<file path="config.mk">
export PLATFORM = ihp-sg13g2
export DESIGN_NAME = uart_tx_bridge
export DESIGN_NICKNAME = d
export VERILOG_FILES = /design/src/rtl/uart_tx_bridge.sv
export SDC_FILE = /design/constraint.sdc
export NUM_CORES = 1
export LEC_CHECK = 0
export BUFFER_PORTS_ARGS = -buffer_cell sg13g2_buf_1
export CAP_MARGIN = 10
export CORE_UTILIZATION = 41
export CTS_CLUSTER_SIZE = 8
export DETAILED_ROUTE_END_ITERATION = 10
export MAX_ROUTING_LAYER = Metal4
export PLACE_DENSITY_LB_ADDON = 0.25
export SLEW_MARGIN = 20
export SYNTH_ARGS = -nofsm -noshare
export SYNTH_HDL_FRONTEND = slang
export SYNTH_SLANG_ARGS = --single-unit
</file>
<file path="constraint.sdc">
create_clock -name clk -period 2.4 [get_ports clk]
set_input_delay 0.24 -clock clk [delete_from_list [all_inputs] [get_ports clk]]
set_output_delay 0.24 -clock clk [all_outputs]
set_load 0.02 [all_outputs]
</file>
<file path="src/rtl/uart_tx_bridge.sv">
// Byte-stream sink: FIFO-buffered 8N1 UART transmitter, LSB first, fixed clocks per bit.
// Optional even parity bit between data and stop when UART_TX_PARITY_EN is defined.
module uart_tx_bridge #(
    parameter int CLKS_PER_BIT = 16,
    parameter int FIFO_DEPTH   = 16,
    parameter int STOP_BITS    = 1
) (
    input  logic                        clk,
    input  logic                        rst,
    input  logic [7:0]                  rxd,
    input  logic                        rx_dv,
    output logic                        uart_txd,
    output logic                        busy,
    output logic                        fifo_full,
    output logic [$clog2(FIFO_DEPTH):0] fifo_level,
    output logic                        overflow
);

    localparam int AW = $clog2(FIFO_DEPTH);
    localparam int LW = AW + 1;
    localparam int BW = $clog2(CLKS_PER_BIT);

    typedef enum logic [2:0] {
        ST_IDLE   = 3'd0,
        ST_START  = 3'd1,
        ST_DATA   = 3'd2,
`ifdef UART_TX_PARITY_EN
        ST_PARITY = 3'd3,
`endif
        ST_STOP   = 3'd4
    } state_t;

`ifdef UART_TX_PARITY_EN
    function automatic logic even_parity(input logic [7:0] data);
        even_parity = ^data;
    endfunction
`endif

    logic [7:0]    mem_r [FIFO_DEPTH];
    logic [AW:0]   wr_ptr_r;
    logic [AW:0]   rd_ptr_r;
    logic [LW-1:0] level_r;
    logic [LW-1:0] level_nxt_s;
    logic          fifo_full_r;
    logic          overflow_r;
    state_t        state_r;
    logic [BW-1:0] baud_r;
    logic [2:0]    bit_cnt_r;
    logic [7:0]    shift_r;
    logic          txd_r;
    logic          busy_r;
    logic          wr_en_s;
    logic          pop_s;
    logic          bit_end_s;
    logic          line_s;
    logic [7:0]    head_s;
`ifdef UART_TX_PARITY_EN
    logic          parity_r;
`endif

    assign head_s = mem_r[rd_ptr_r[AW-1:0]];

    // Write/pop decisions and next FIFO occupancy; a write while full is dropped even if a pop coincides.
    always_comb begin
        wr_en_s   = rx_dv & ~fifo_full_r;
        bit_end_s = (baud_r == BW'(CLKS_PER_BIT - 1));
        pop_s     = 1'b0;
        if (state_r == ST_IDLE) begin
            pop_s = (level_r != {LW{1'b0}});
        end else if ((state_r == ST_STOP) && bit_end_s && (bit_cnt_r == 3'(STOP_BITS - 1))) begin
            pop_s = (level_r != {LW{1'b0}});
        end else begin
            pop_s = 1'b0;
        end
        case ({wr_en_s, pop_s})
            2'b10:   level_nxt_s = level_r + LW'(1);
            2'b01:   level_nxt_s = level_r - LW'(1);
            default: level_nxt_s = level_r;
        endcase
    end

    // Serial line value for the current state; registered one cycle later into txd_r.
    always_comb begin
        case (state_r)
            ST_IDLE:   line_s = 1'b1;
            ST_START:  line_s = 1'b0;
            ST_DATA:   line_s = shift_r[0];
`ifdef UART_TX_PARITY_EN
            ST_PARITY: line_s = parity_r;
`endif
            ST_STOP:   line_s = 1'b1;
            default:   line_s = 1'b1;
        endcase
    end

    // FIFO storage array.
    always_ff @(posedge clk) begin
        if (wr_en_s && !rst) begin
            mem_r[wr_ptr_r[AW-1:0]] <= rxd;
        end
    end

    // FIFO pointers, occupancy, full and sticky overflow flags.
    always_ff @(posedge clk) begin
        if (rst) begin
            wr_ptr_r    <= {LW{1'b0}};
            rd_ptr_r    <= {LW{1'b0}};
            level_r     <= {LW{1'b0}};
            fifo_full_r <= 1'b0;
            overflow_r  <= 1'b0;
        end else begin
            if (wr_en_s) begin
                wr_ptr_r <= wr_ptr_r + LW'(1);
            end
            if (pop_s) begin
                rd_ptr_r <= rd_ptr_r + LW'(1);
            end
            if (rx_dv && fifo_full_r) begin
                overflow_r <= 1'b1;
            end
            level_r     <= level_nxt_s;
            fifo_full_r <= (level_nxt_s == LW'(FIFO_DEPTH));
        end
    end

    // Frame sequencer with baud and bit counters; line and busy are registered outputs.
    always_ff @(posedge clk) begin
        if (rst) begin
            state_r   <= ST_IDLE;
            baud_r    <= {BW{1'b0}};
            bit_cnt_r <= 3'd0;
            shift_r   <= 8'd0;
            txd_r     <= 1'b1;
            busy_r    <= 1'b0;
`ifdef UART_TX_PARITY_EN
            parity_r  <= 1'b0;
`endif
        end else begin
            txd_r  <= line_s;
            busy_r <= (state_r != ST_IDLE) || (level_r != {LW{1'b0}});
            case (state_r)
                ST_IDLE: begin
                    baud_r    <= {BW{1'b0}};
                    bit_cnt_r <= 3'd0;
                    if (pop_s) begin
                        shift_r <= head_s;
`ifdef UART_TX_PARITY_EN
                        parity_r <= even_parity(head_s);
`endif
                        state_r <= ST_START;
                    end
                end
                ST_START: begin
                    if (bit_end_s) begin
                        baud_r    <= {BW{1'b0}};
                        bit_cnt_r <= 3'd0;
                        state_r   <= ST_DATA;
                    end else begin
                        baud_r <= baud_r + BW'(1);
                    end
                end
                ST_DATA: begin
                    if (bit_end_s) begin
                        baud_r  <= {BW{1'b0}};
                        shift_r <= {1'b0, shift_r[7:1]};
                        if (bit_cnt_r == 3'd7) begin
                            bit_cnt_r <= 3'd0;
`ifdef UART_TX_PARITY_EN
                            state_r   <= ST_PARITY;
`else
                            state_r   <= ST_STOP;
`endif
                        end else begin
                            bit_cnt_r <= bit_cnt_r + 3'd1;
                        end
                    end else begin
                        baud_r <= baud_r + BW'(1);
                    end
                end
`ifdef UART_TX_PARITY_EN
                ST_PARITY: begin
                    if (bit_end_s) begin
                        baud_r    <= {BW{1'b0}};
                        bit_cnt_r <= 3'd0;
                        state_r   <= ST_STOP;
                    end else begin
                        baud_r <= baud_r + BW'(1);
                    end
                end
`endif
                ST_STOP: begin
                    if (bit_end_s) begin
                        baud_r <= {BW{1'b0}};
                        if (bit_cnt_r == 3'(STOP_BITS - 1)) begin
                            bit_cnt_r <= 3'd0;
                            // Pending byte chains straight into the next start bit.
                            if (pop_s) begin
                                shift_r <= head_s;
`ifdef UART_TX_PARITY_EN
                                parity_r <= even_parity(head_s);
`endif
                                state_r <= ST_START;
                            end else begin
                                state_r <= ST_IDLE;
                            end
                        end else begin
                            bit_cnt_r <= bit_cnt_r + 3'd1;
                        end
                    end else begin
                        baud_r <= baud_r + BW'(1);
                    end
                end
                default: begin
                    state_r   <= ST_IDLE;
                    baud_r    <= {BW{1'b0}};
                    bit_cnt_r <= 3'd0;
                end
            endcase
        end
    end

    assign uart_txd   = txd_r;
    assign busy       = busy_r;
    assign fifo_full  = fifo_full_r;
    assign fifo_level = level_r;
    assign overflow   = overflow_r;

endmodule

</file>
---- After elaboration in Yosys (flattened, before gate mapping) ----
Memories as Yosys holds them, arrays and structs flattened. A register that Yosys moved wholly into a read port is not among the register bits.
Index checks and enable logic that the tools add are counted.
storage, ports and cells
  output and inout port bits .............. 9
  register bits ........................... 37
  memories kept ........................... 1
  bits in writable memories ............... 128
  bits of input ports ..................... 11
  logic and storage cells ................. 78
cells by class
  eq/ne operators ......................... 14
  reductions and logical operators ........ 16
  muxes and demuxes ....................... 27
  add/sub/neg operators ................... 6
  bitwise operators ....................... 3
memory list
  name   words  bits a word  read ports  clocked after Yosys merged registers in  write ports  RTL line  RTL
  mem_r  16     8            1           1                                        1            39        logic [7:0] mem_r [FIFO_DEPTH];
operators by type and width
  cell                   count
  $mux W3                11
  $mux W8                4
  $pmux W8 S3            1
  $add A5 B1 Y5 const B  3
  $pmux W3 S4            1
  $ne A2 B2 Y1 const B   5
  $pmux W5 S2            1
  $pmux W3 S3            1
  $mux W4                2
  $eq A3 B3 Y1 const B   2
  $logic_not A3 Y1       2
  $reduce_and A6 Y1      1
  $reduce_bool A3 Y1     2
  $reduce_or A3 Y1       2
  $eq A5 B5 Y1 const B   1
  $mux W1                5
  $reduce_bool A5 Y1     1
  $sub A5 B1 Y5 const B  1
  $add A4 B1 Y4 const B  1
  $eq A4 B4 Y1 const B   1
  $logic_and A1 B1 Y1    4
  $reduce_and A4 Y1      1
  $add A3 B1 Y3 const B  1
  $eq A3 B1 Y1 const B   1
  10 further kinds       11

---- Logic depth before layout (Yosys ltp) ----
Gate-level depths: netlist of the first run.
  depth in word-level cells ............... 9
  depth in mapped cells ................... 8
  gate-level depth less buffers ........... 5

---- Worst setup path after synthesis of the first run ----
OpenSTA, ideal clock, no wires.
  path kind ............................... input-to-reg
  from .................................... input rx_dv
  to ...................................... memory mem_r[1][0]
  buffers on the path ..................... 2
  library setup time ...................... 0.122 ns
  arrival time ............................ 1.078 ns
  data required time ...................... 2.278 ns
  path slack .............................. 1.200 ns
  stages .................................. 7
  cells stage by stage .................... nor2b_1 -> buf_4 -> nand2_1 -> or3_1 -> nor3_1 -> buf_2 -> mux2_1
on the way
  longest elaborated chain between the ends .. 4
ends and longest elaborated chain
  what                           RTL line  RTL
  from (decl)                    11        input logic rx_dv,
  $and A1 B1 Y1                  65        wr_en_s = rx_dv & ~fifo_full_r;
  $logic_and A1 B1 Y1            98        if (wr_en_s && !rst) begin
  $mux W1                        98
  $mux W1 (implied by the code)  99        mem_r[wr_ptr_r[AW-1:0]] <= rxd;
  to (decl)                      39
No other way between the ends.

---- Worst setup path in the final report of the first run ----
  from .................................... register fifo_full_r, in the netlist fifo_full
  to ...................................... memory mem_r[11][2]
on the way
  longest elaborated chain between the ends .. 5
ends and longest elaborated chain
  what                           RTL line  RTL
  from (decl)                    44        logic fifo_full_r;
  from (signal assigned)         122       fifo_full_r <= (level_nxt_s == LW'(FIFO_DEPTH));
  $not A1 Y1                     65
  $and A1 B1 Y1                  65
  $logic_and A1 B1 Y1            98
  $mux W1                        98
  $mux W1 (implied by the code)  99
No other way between the ends.

==> impl_results.md, run 1 <==
- 1st-iter DRT viols: 189
- Post-Route Setup TNS: 0 ps
- Final Max Slew Viols: 0
- CP Capture Type: flop
- Synthesized area per cell: ~24 sq um
- Layout cell share with drive strength beyond 1: 0.0728
- Clock root cell: buf_8
- Max Cap Viol: 0
- IO Pins: 20
- Reg2reg end: mem_r[11][2]$_DFFE_PP_
- Final Hold Fails: 0
- Failing checks: fanout limit
- Overall Power: 8.17 mW
- FF-to-FF path depth: 5
- Cells after DPL: 768
- R2R setup slack: ~740 ps
- Syn Inst Count: slightly below 600
- GRT overflow: 0
- Simple-gate area share of the yosys netlist: 0.0734
- Largest family of logic cells by synthesized area: multiplexers
- DRC: 0
- Clock skew: a little over 6 ps
- Antenna violations before repair: 0
- Worst Max-Slew Pin Slew: about 580 ps
- Row cnt: 49
- Peak Freq: 0.603 GHz
- DP HPWL: 16.9 mm
- Die area: 0.0492 sq mm
- Worst hold endpoint: overflow$_SDFFE_PP0P_
- Post-route ant nets: 0
- HP Start: rx_dv
- Area occupied by multi-input gates: 0.00552 sq mm
- DR top layer: Metal4
- Max-slew headroom: 0.768
- Global-route wire length before repair: about 37 mm
- WL Metal2: between 10 and 15 mm
- Ys flop type: dfrbpq_1
- Nets@finish: 830
- Area occupied by registers: 0.00818 sq mm
- Cts repair resizes: 0
- Commonest cells after routing, fill and taps aside: 167 x dfrbpq_1, 167 x tiehi, 132 x mux2_1, 61 x buf_1, 38 x nor2_1
- CP Class: flop to flop
- Startpoint Class: flop
- Place WS: a little under 600 ps
- Clk sinks: around 170
- Outcome: complete, but fails checks
- Core area: around 0.034 sq mm
- Critical Path RT: approximately 2700 ps
- PwrDens: around 480 mW/mm^2
- Via count: slightly below 5000
- Setup bufs post-CTS: 0
- Vias/cell: about 6
- DR pass1 iterations: 4
- Min-Delay Path Depth: 3
- Synthesized area: about 0.014 sq mm
- Post-synthesis sequential area ratio: 0.572
- Worst r2r src: fifo_full$_SDFF_PP0_
- Largest fanout on the critical path: 8
- Fillers: between 1500 and 2000
- Synth warnings: 1
- Worst Path Arrival: ~1900 ps
- Multiplexer share of the synthesized area: 0.253
- Worst-case clock buffer depth: 3
- Area grow syn2layout: 18.6%
- Synth Register Bits: approximately 170
- Vert. Die Dim: 222 microns
- Gr usage total: 0.0921
- Fin worst setup slack: 742 ps
- Tap Count: 0
- Fin crit share: 0.691
- Complex-gate fraction of the synthesized area: 0.0488
- TritonCTS buffer count: between 40 and 50
- Die outline width: about 220 microns
- Initial Util: 0.415
- WL final: 23.8 mm
- Xor/xnor share of the synthesized area: 0.0112
- H-tree levels: 5
- Layout Cells excl Fill: approximately 820
- CTS tree: done
- Wire per inst: 28.9 microns
- Clk Latency, worst-skew pair: approximately 370 ps
- Final setup viols: 0
- DR WL Metal4: 406 microns
- Min Clock Period, post-route: about 1700 ps
- CTS hold repair buffers: 0
- PortBufs: 19
- Yosys cell types: 35
- Vias in the first global route: between 5000 and 6000
- Leak: ~1200 nW
- RSZ-0062 raised after global routing: false
- Gpl congestion: 0.547
- Peak VDD IR: 7410 uV
- Metal3 wire length: around 11 mm
- Ant diodes: 0
- Min-delay worst type: input port to flop
- Largest net degree at the start of global routing: 17
- Max-fanout violation count: 1
- Worst-path clk slew: around 30 ps
worst max-delay path, cell delays in order (launching register included):
cell	delay (ps)
dfrbpq_1	190
nor2b_1	210
and3_1	220
nand2_1	140
nor2_1	490
mux2_1	280
cells in the mapped netlist, types with 2 or more instances:
cell type | number | area [sq um]
nand4_1 | 7 | 76.2
buf_2 | 22 | 200
or2_1 | 7 | 63.5
or4_1 | 2 | 29.0
buf_8 | 2 | 47.2
xnor2_1 | 5 | 72.6
and2_1 | 6 | 54.4
mux2_1 | 132 | 2400
xor2_1 | 6 | 87.1
mux4_1 | 32 | 1220
nand3b_1 | 2 | 25.4
nand2_1 | 11 | 79.8
nor2b_1 | 9 | 81.6
o21ai_1 | 12 | 109
a21oi_1 | 34 | 308
nor3_1 | 9 | 81.6
nand2b_1 | 6 | 54.4
nor3_2 | 2 | 32.7
nand3_1 | 8 | 72.6
and3_1 | 2 | 25.4
dfrbpq_1 | 167 | 8180
buf_4 | 8 | 116
a21oi_2 | 3 | 43.5
or3_1 | 4 | 50.8
nor2_1 | 38 | 276
buf_1 | 27 | 196
inv_1 | 8 | 43.5
a22oi_1 | 18 | 195
layout make-up:
cell class / count / area share
clock buffer: 49 / 0.0886
clock inverter: 7 / 0.00224
inverter: 8 / 0.00256
multi-input combinational: 361 / 0.325
timing repair buffer: 65 / 0.0282
sequential: 167 / 0.482
tie: 167 / 0.0714
where the power goes:
part | switching (mW) | internal, mW | total (mW)
logic | 0.497 | 0.482 | 0.979
clock network | 0.904 | 1.98 | 2.89
registers | 0.125 | 4.18 | 4.30
total | 1.53 | 6.64 | 8.17
stage by stage:
stage / cell area, sq um / util / hold slack, ps
2_1_floorplan: 15500 / - / 266
3_3_place_gp: 15400 / 0.448 / 272
3_5_place_dp: 15400 / 0.448 / 276
4_1_cts: 17000 / 0.492 / 67.0
5_1_grt: 17000 / 0.492 / 67.8
6_report: 17000 / 0.492 / 79.6
metal layers:
metal | global-route usage | vias to the layer above
Metal5 | - | -
Metal2 | 0.152 | 2207
Metal4 | 0.00304 | 0
Metal1 | - | 2600
Metal3 | 0.115 | 44
registers in the layout, summed over array words and instances, names as in the netlist, 3 cells and up, named ones only:
register and cells:
fifo_level 5, baud_r 4, mem_r 128, shift_r 8
bit_cnt_r 3, state_r 3, rd_ptr_r 4, wr_ptr_r 4
cells by family (layout without fill, tap and decap cells):
family,count (synthesis),count (layout)
compound gates,70,70
xor+xnor,11,11
buf+inv,67,129
flops,167,167
mux,164,164
other cells,1,167
simple gates,116,116
how the worst max path moves through the flow:
stage               cells after the start  slack, ps                  from                      to
floorplan                               7       1200                 rx_dv   mem_r[1][0]$_DFFE_PP_
global placement                        6        590                 rx_dv  mem_r[11][0]$_DFFE_PP_
detailed placement                      6        590                 rx_dv  mem_r[11][2]$_DFFE_PP_
CTS                                     5        730  fifo_full$_SDFF_PP0_  mem_r[11][2]$_DFFE_PP_
global route                            5        610  fifo_full$_SDFF_PP0_  mem_r[11][2]$_DFFE_PP_
finish                                  5        740  fifo_full$_SDFF_PP0_  mem_r[11][2]$_DFFE_PP_
No activity file was read; power rests on OpenSTA's default activity.
==> inputs of run 2 (changes only) <==
clock period = 1.55 ns   (was 2.4 ns; I/O delays follow)
==> impl_results.md, run 2 (synthesized netlist as in run 1, its figures left out) <==
- FF-to-FF path depth: 6
- Metal3 wire length: about 11 mm
- Ant diodes: 0
- Initial Util: 0.415
- Max-slew headroom: 0.856
- Clk Latency, worst-skew pair: between 300 and 400 ps
- Core area: ~0.034 sq mm
- PwrDens: ~740 mW/mm^2
- Final Hold Fails: 0
- Gpl congestion: 0.557
- TritonCTS buffer count: 49
- Largest fanout on the critical path: 8
- Min-Delay Path Depth: 2
- DR WL Metal4: 378 microns
- Vias/cell: ~6.0
- Max FFs per register: approximately 130
- Fin worst setup slack: approximately 130 ps
- Outcome: complete, but fails checks
- Area occupied by registers: slightly above 0.008 sq mm
- Clock root cell: buf_8
- Commonest cells after routing, fill and taps aside: 167 x dfrbpq_1, 167 x tiehi, 132 x mux2_1, 60 x buf_1, 38 x nor2_1
- Fin crit share: 0.914
- Layout cell share with drive strength beyond 1: 0.0906
- CP Class: flop to flop
- Peak VDD IR: 19500 uV
- Final core utilization: 0.499
- Max-fanout violation count: 1
- Antenna violations before repair: 0
- Final setup viols: 0
- Min Clock Period, post-route: 1420 ps
- Fillers: between 1500 and 2000
- Worst-path clk slew: around 30 ps
- Startpoint Class: flop
- Overall Power: ~13 mW
- Final Max Slew Viols: 0
- Vias in the first global route: 5559
- Die area: a little under 0.05 sq mm
- Wire per inst: ~29 microns
- CTS tree: done
- DRC: 0
- Setup bufs post-CTS: 0
- Global-route wire length before repair: 38.4 mm
- Worst-case clock buffer depth: 3
- DP HPWL: between 15 and 20 mm
- Post-Route Setup TNS: 0 ps
- DR pass1 iterations: 5
- Critical Path RT: around 1800 ps
- 1st-iter DRT viols: roughly 250
- Row cnt: 49
- Min-delay worst type: input port to flop
- Post-route ant nets: 0
- WHS: 88.3 ps
- IO Pins: 20
- Area occupied by multi-input gates: 0.00553 sq mm
- Max Cap Viol: 0
- Leak: 1190 nW
- H-tree levels: 5
- Place WS: around 74 ps
- WL Metal2: between 10 and 15 mm
- RSZ-0062 raised after global routing: false
- Clock skew: about 6.6 ps
- Via count: 5035
- Clk sinks: about 170
- Peak Freq: between 0.7 and 0.8 GHz
- CP Capture Type: flop
- WL final: between 20 and 25 mm
- Failing checks: fanout limit
- GRT overflow: 0
- Worst Max-Slew Pin Slew: 361 ps
- Tap Count: 0
- Vert. Die Dim: roughly 220 microns
- Area grow syn2layout: 20.2%
- Worst Path Arrival: around 1700 ps
- Largest net degree at the start of global routing: 17
- PortBufs: 19
- Die outline width: between 200 and 250 microns
- Gr usage total: 0.0940
- Nets@finish: about 850
-- run 2: changes by cell type in the layout (fill, tap and decap cells not counted), sizes merged --
cell / delta
buf: +14
dlygate4sd3: +1
-- run 2: area by class of cell --
type	count	area share
tie cells	167	0.0704
inverters	8	0.00253
clock inverters	7	0.00221
flip-flops and latches	167	0.475
repair buffers	80	0.0409
multi-input cells	361	0.321
clock buffers	49	0.0874
-- run 2: what timing repair did --
action / 4_1_cts / 5_1_grt
gates resized for setup: 0 / 1
endpoints found under the setup margin: 0 / 11
endpoints found under the hold margin: 1 / 0
hold buffers: 1 / 0
-- run 2: report_power, final --
group | switching, mW | total [mW] | internal, mW
registers | 0.207 | 6.67 | 6.47
clock network | 1.38 | 4.45 | 3.07
logic | 0.758 | 1.52 | 0.764
-- run 2: worst paths after layout --
path | from | endpoint | slack [ps]
setup / recovery | baud_r[0]$_SDFF_PP0_ | shift_r[6]$_SDFFE_PP0P_ | 130
hold / removal | rxd[0] | mem_r[9][0]$_DFFE_PP_ | 90
setup reg to reg | baud_r[0]$_SDFF_PP0_ | shift_r[6]$_SDFFE_PP0P_ | 130
hold reg to reg | overflow$_SDFFE_PP0P_ | overflow$_SDFFE_PP0P_ | 280
-- run 2: worst max-delay path, stage by stage, from the launching register on --
cell and delay [ps]:
dfrbpq_1 230, and4_1 300, a21oi_2 150, o21ai_1 230
buf_1 210, o21ai_1 80, a21oi_1 90
-- run 2: per-layer routing --
| layer | GRT usage | part of all wire |
|---|---|---|
| Metal5 | - | 0 |
| Metal3 | 0.111 | 0.45 |
| Metal4 | 0.000537 | 0.016 |
| Metal2 | 0.166 | 0.54 |
-- run 2: through the flow --
stage	std cells	area, sq um
detailed placement	782	15600
CTS	839	17200
global route	839	17200
global placement	782	15600
finish	839	17200
floorplan	762	15500
==> inputs of run 3 (changes only) <==
CORE_UTILIZATION = 35   (was 41)
==> impl_results.md, run 3 (synthesized netlist as in run 1, its figures left out) <==
- Outcome: complete, but fails checks
- Failing checks: fanout limit
- WHS: 65.0 ps
- CP max stage cell: dlygate4sd3_1
- IO Pins: 20
- HP Start: rxd[6]
- Largest net degree at the start of global routing: 17
- TritonCTS buffer count: 49
- Fin area: ~0.017 sq mm
- Area grow syn2layout: 20.5%
- CP Class: input port to flop
- Clock root cell: buf_8
- Placed cell areas: 0.0156 sq mm
- FF-to-FF path depth: 6
- Crit path launch: rx_dv
- Initial Util: 0.354
- Worst-path clk slew: around 30 ps
- Fin crit share: 0.918
- Clock skew: 5.41 ps
- Global-route wire length before repair: between 30 and 40 mm
- DP HPWL: about 18 mm
- Peak VDD IR: around 8800 uV
- Worst Max-Slew Pin Slew: around 370 ps
- Max FFs per register: about 130
- Critical Path RT: 1800 ps
- Via count: approximately 5000
- Peak Freq: 0.702 GHz
- Vert. Die Dim: 237 microns
- Commonest cells after routing, fill and taps aside: 167 x dfrbpq_1, 167 x tiehi, 132 x mux2_1, 63 x buf_1, 38 x nor2_1
- Row cnt: 53
- Wire per inst: roughly 29 microns
- Ant diodes: 0
- Post-route ant nets: 0
- Largest fanout on the critical path: 8
- Leak: roughly 1600 nW
- Final Max Slew Viols: 0
- Gpl congestion: ~0.56
- 1st-iter DRT viols: ~240
- CP peak stage delay: about 350 ps
- Die area: about 0.056 sq mm
- Tap Count: 0
- Min-Delay Path Depth: 2
- Worst-case clock buffer depth: 3
- Worst Path Arrival: 1670 ps
- WL final: between 20 and 25 mm
- Layout cell share with drive strength beyond 1: 0.0889
- DR pass1 iterations: 4
- Core area: approximately 0.040 sq mm
- Min Clock Period, post-route: 1420 ps
- GRT overflow: 0
- Nets@finish: 850
- Final Hold Fails: 0
- Layout Cells excl Fill: approximately 840
- Crit path cell chain: dlygate4sd3_1 -> buf_1 -> nor2b_1 -> and3_1 -> nand2_1 -> nor2_1 -> buf_2 -> mux2_1
- H-tree levels: 5
- Startpoint Class: input port
- CP Capture Type: flop
- Min-delay worst type: input port to flop
- Vias/cell: between 5 and 6
- Die outline width: roughly 240 microns
- PortBufs: 19
- Reg2reg end: shift_r[5]$_SDFFE_PP0P_
- Clk sinks: between 150 and 200
- Worst hold endpoint: mem_r[12][6]$_DFFE_PP_
- CTS tree: done
- R2R setup slack: approximately 140 ps
- DRC: 0
- Max-slew headroom: 0.852
- Max Cap Viol: 0
- Vias in the first global route: 5438
- Gr usage total: 0.0829
- Max-fanout violation count: 1
- PwrDens: roughly 740 mW/mm^2
- Clk Latency, worst-skew pair: 370 ps
- Antenna violations before repair: 0
- Final setup viols: 0
- Cells after DPL: 785
==> run 3: metrics by stage <==
| step | total power, mW | worst slack (ps) | util | TNS [ps] |
|---|---|---|---|---|
| floorplan | 7.90 | 373 | - | 0 |
| global placement | 8.25 | 48.0 | 0.387 | 0 |
| detailed placement | 8.28 | 17.6 | 0.387 | 0 |
| CTS | 12.8 | 2.46 | 0.427 | 0 |
| global route | 13.1 | -7.73 | 0.427 | -7.73 |
| finish | 12.7 | 126 | 0.427 | 0 |
==> run 3: repair_timing <==
item | 4_1_cts | 5_1_grt
hold buffers | 3 | 0
setup buffers | 0 | 0
gates resized for setup | 0 | 2
setup endpoints to repair | 0 | 8
hold endpoints to repair | 3 | 0
==> run 3: worst max-delay path by stage <==
stage                                   end  slack, ps  depth (start not counted)
floorplan           shift_r[4]$_SDFFE_PP0P_        370                          8
global placement    shift_r[5]$_SDFFE_PP0P_         50                          6
detailed placement  shift_r[5]$_SDFFE_PP0P_         20                          6
CTS                 shift_r[5]$_SDFFE_PP0P_          2                          6
global route        shift_r[4]$_SDFFE_PP0P_         -8                          6
finish               mem_r[15][2]$_DFFE_PP_        130                          8
==> run 3: worst max-delay path: cells and delay by family <==
kind | cells | cell delay (ps)
buf+inv | 3 | 640
simple gates | 4 | 680
mux | 1 | 210
==> run 3: routing by layer <==
layer | up-vias | routed length, microns | share of wire | global-route usage
Metal3 | 43 | 11100 | 0.45 | 0.0995
Metal2 | 2315 | 13300 | 0.54 | 0.145
Metal5 | - | 0 | 0 | -
Metal4 | 0 | 246 | 0.010 | 0
Metal1 | 2634 | - | - | -
==> run 3: layout make-up <==
cell class              count  area, sq um
inverters                   8         43.5
tie cells                 167         1210
multi-input cells         361         5520
clock buffers              49         1500
clock inverters             7         38.1
flip-flops and latches    167         8180
repair buffers             85          744
fillers                  2352        23100
==> run 3: power breakdown <==
part	switching (mW)	internal, mW
Clock	1.39	3.07
Combinational	0.763	0.797
Sequential	0.208	6.47
Total	2.36	10.3
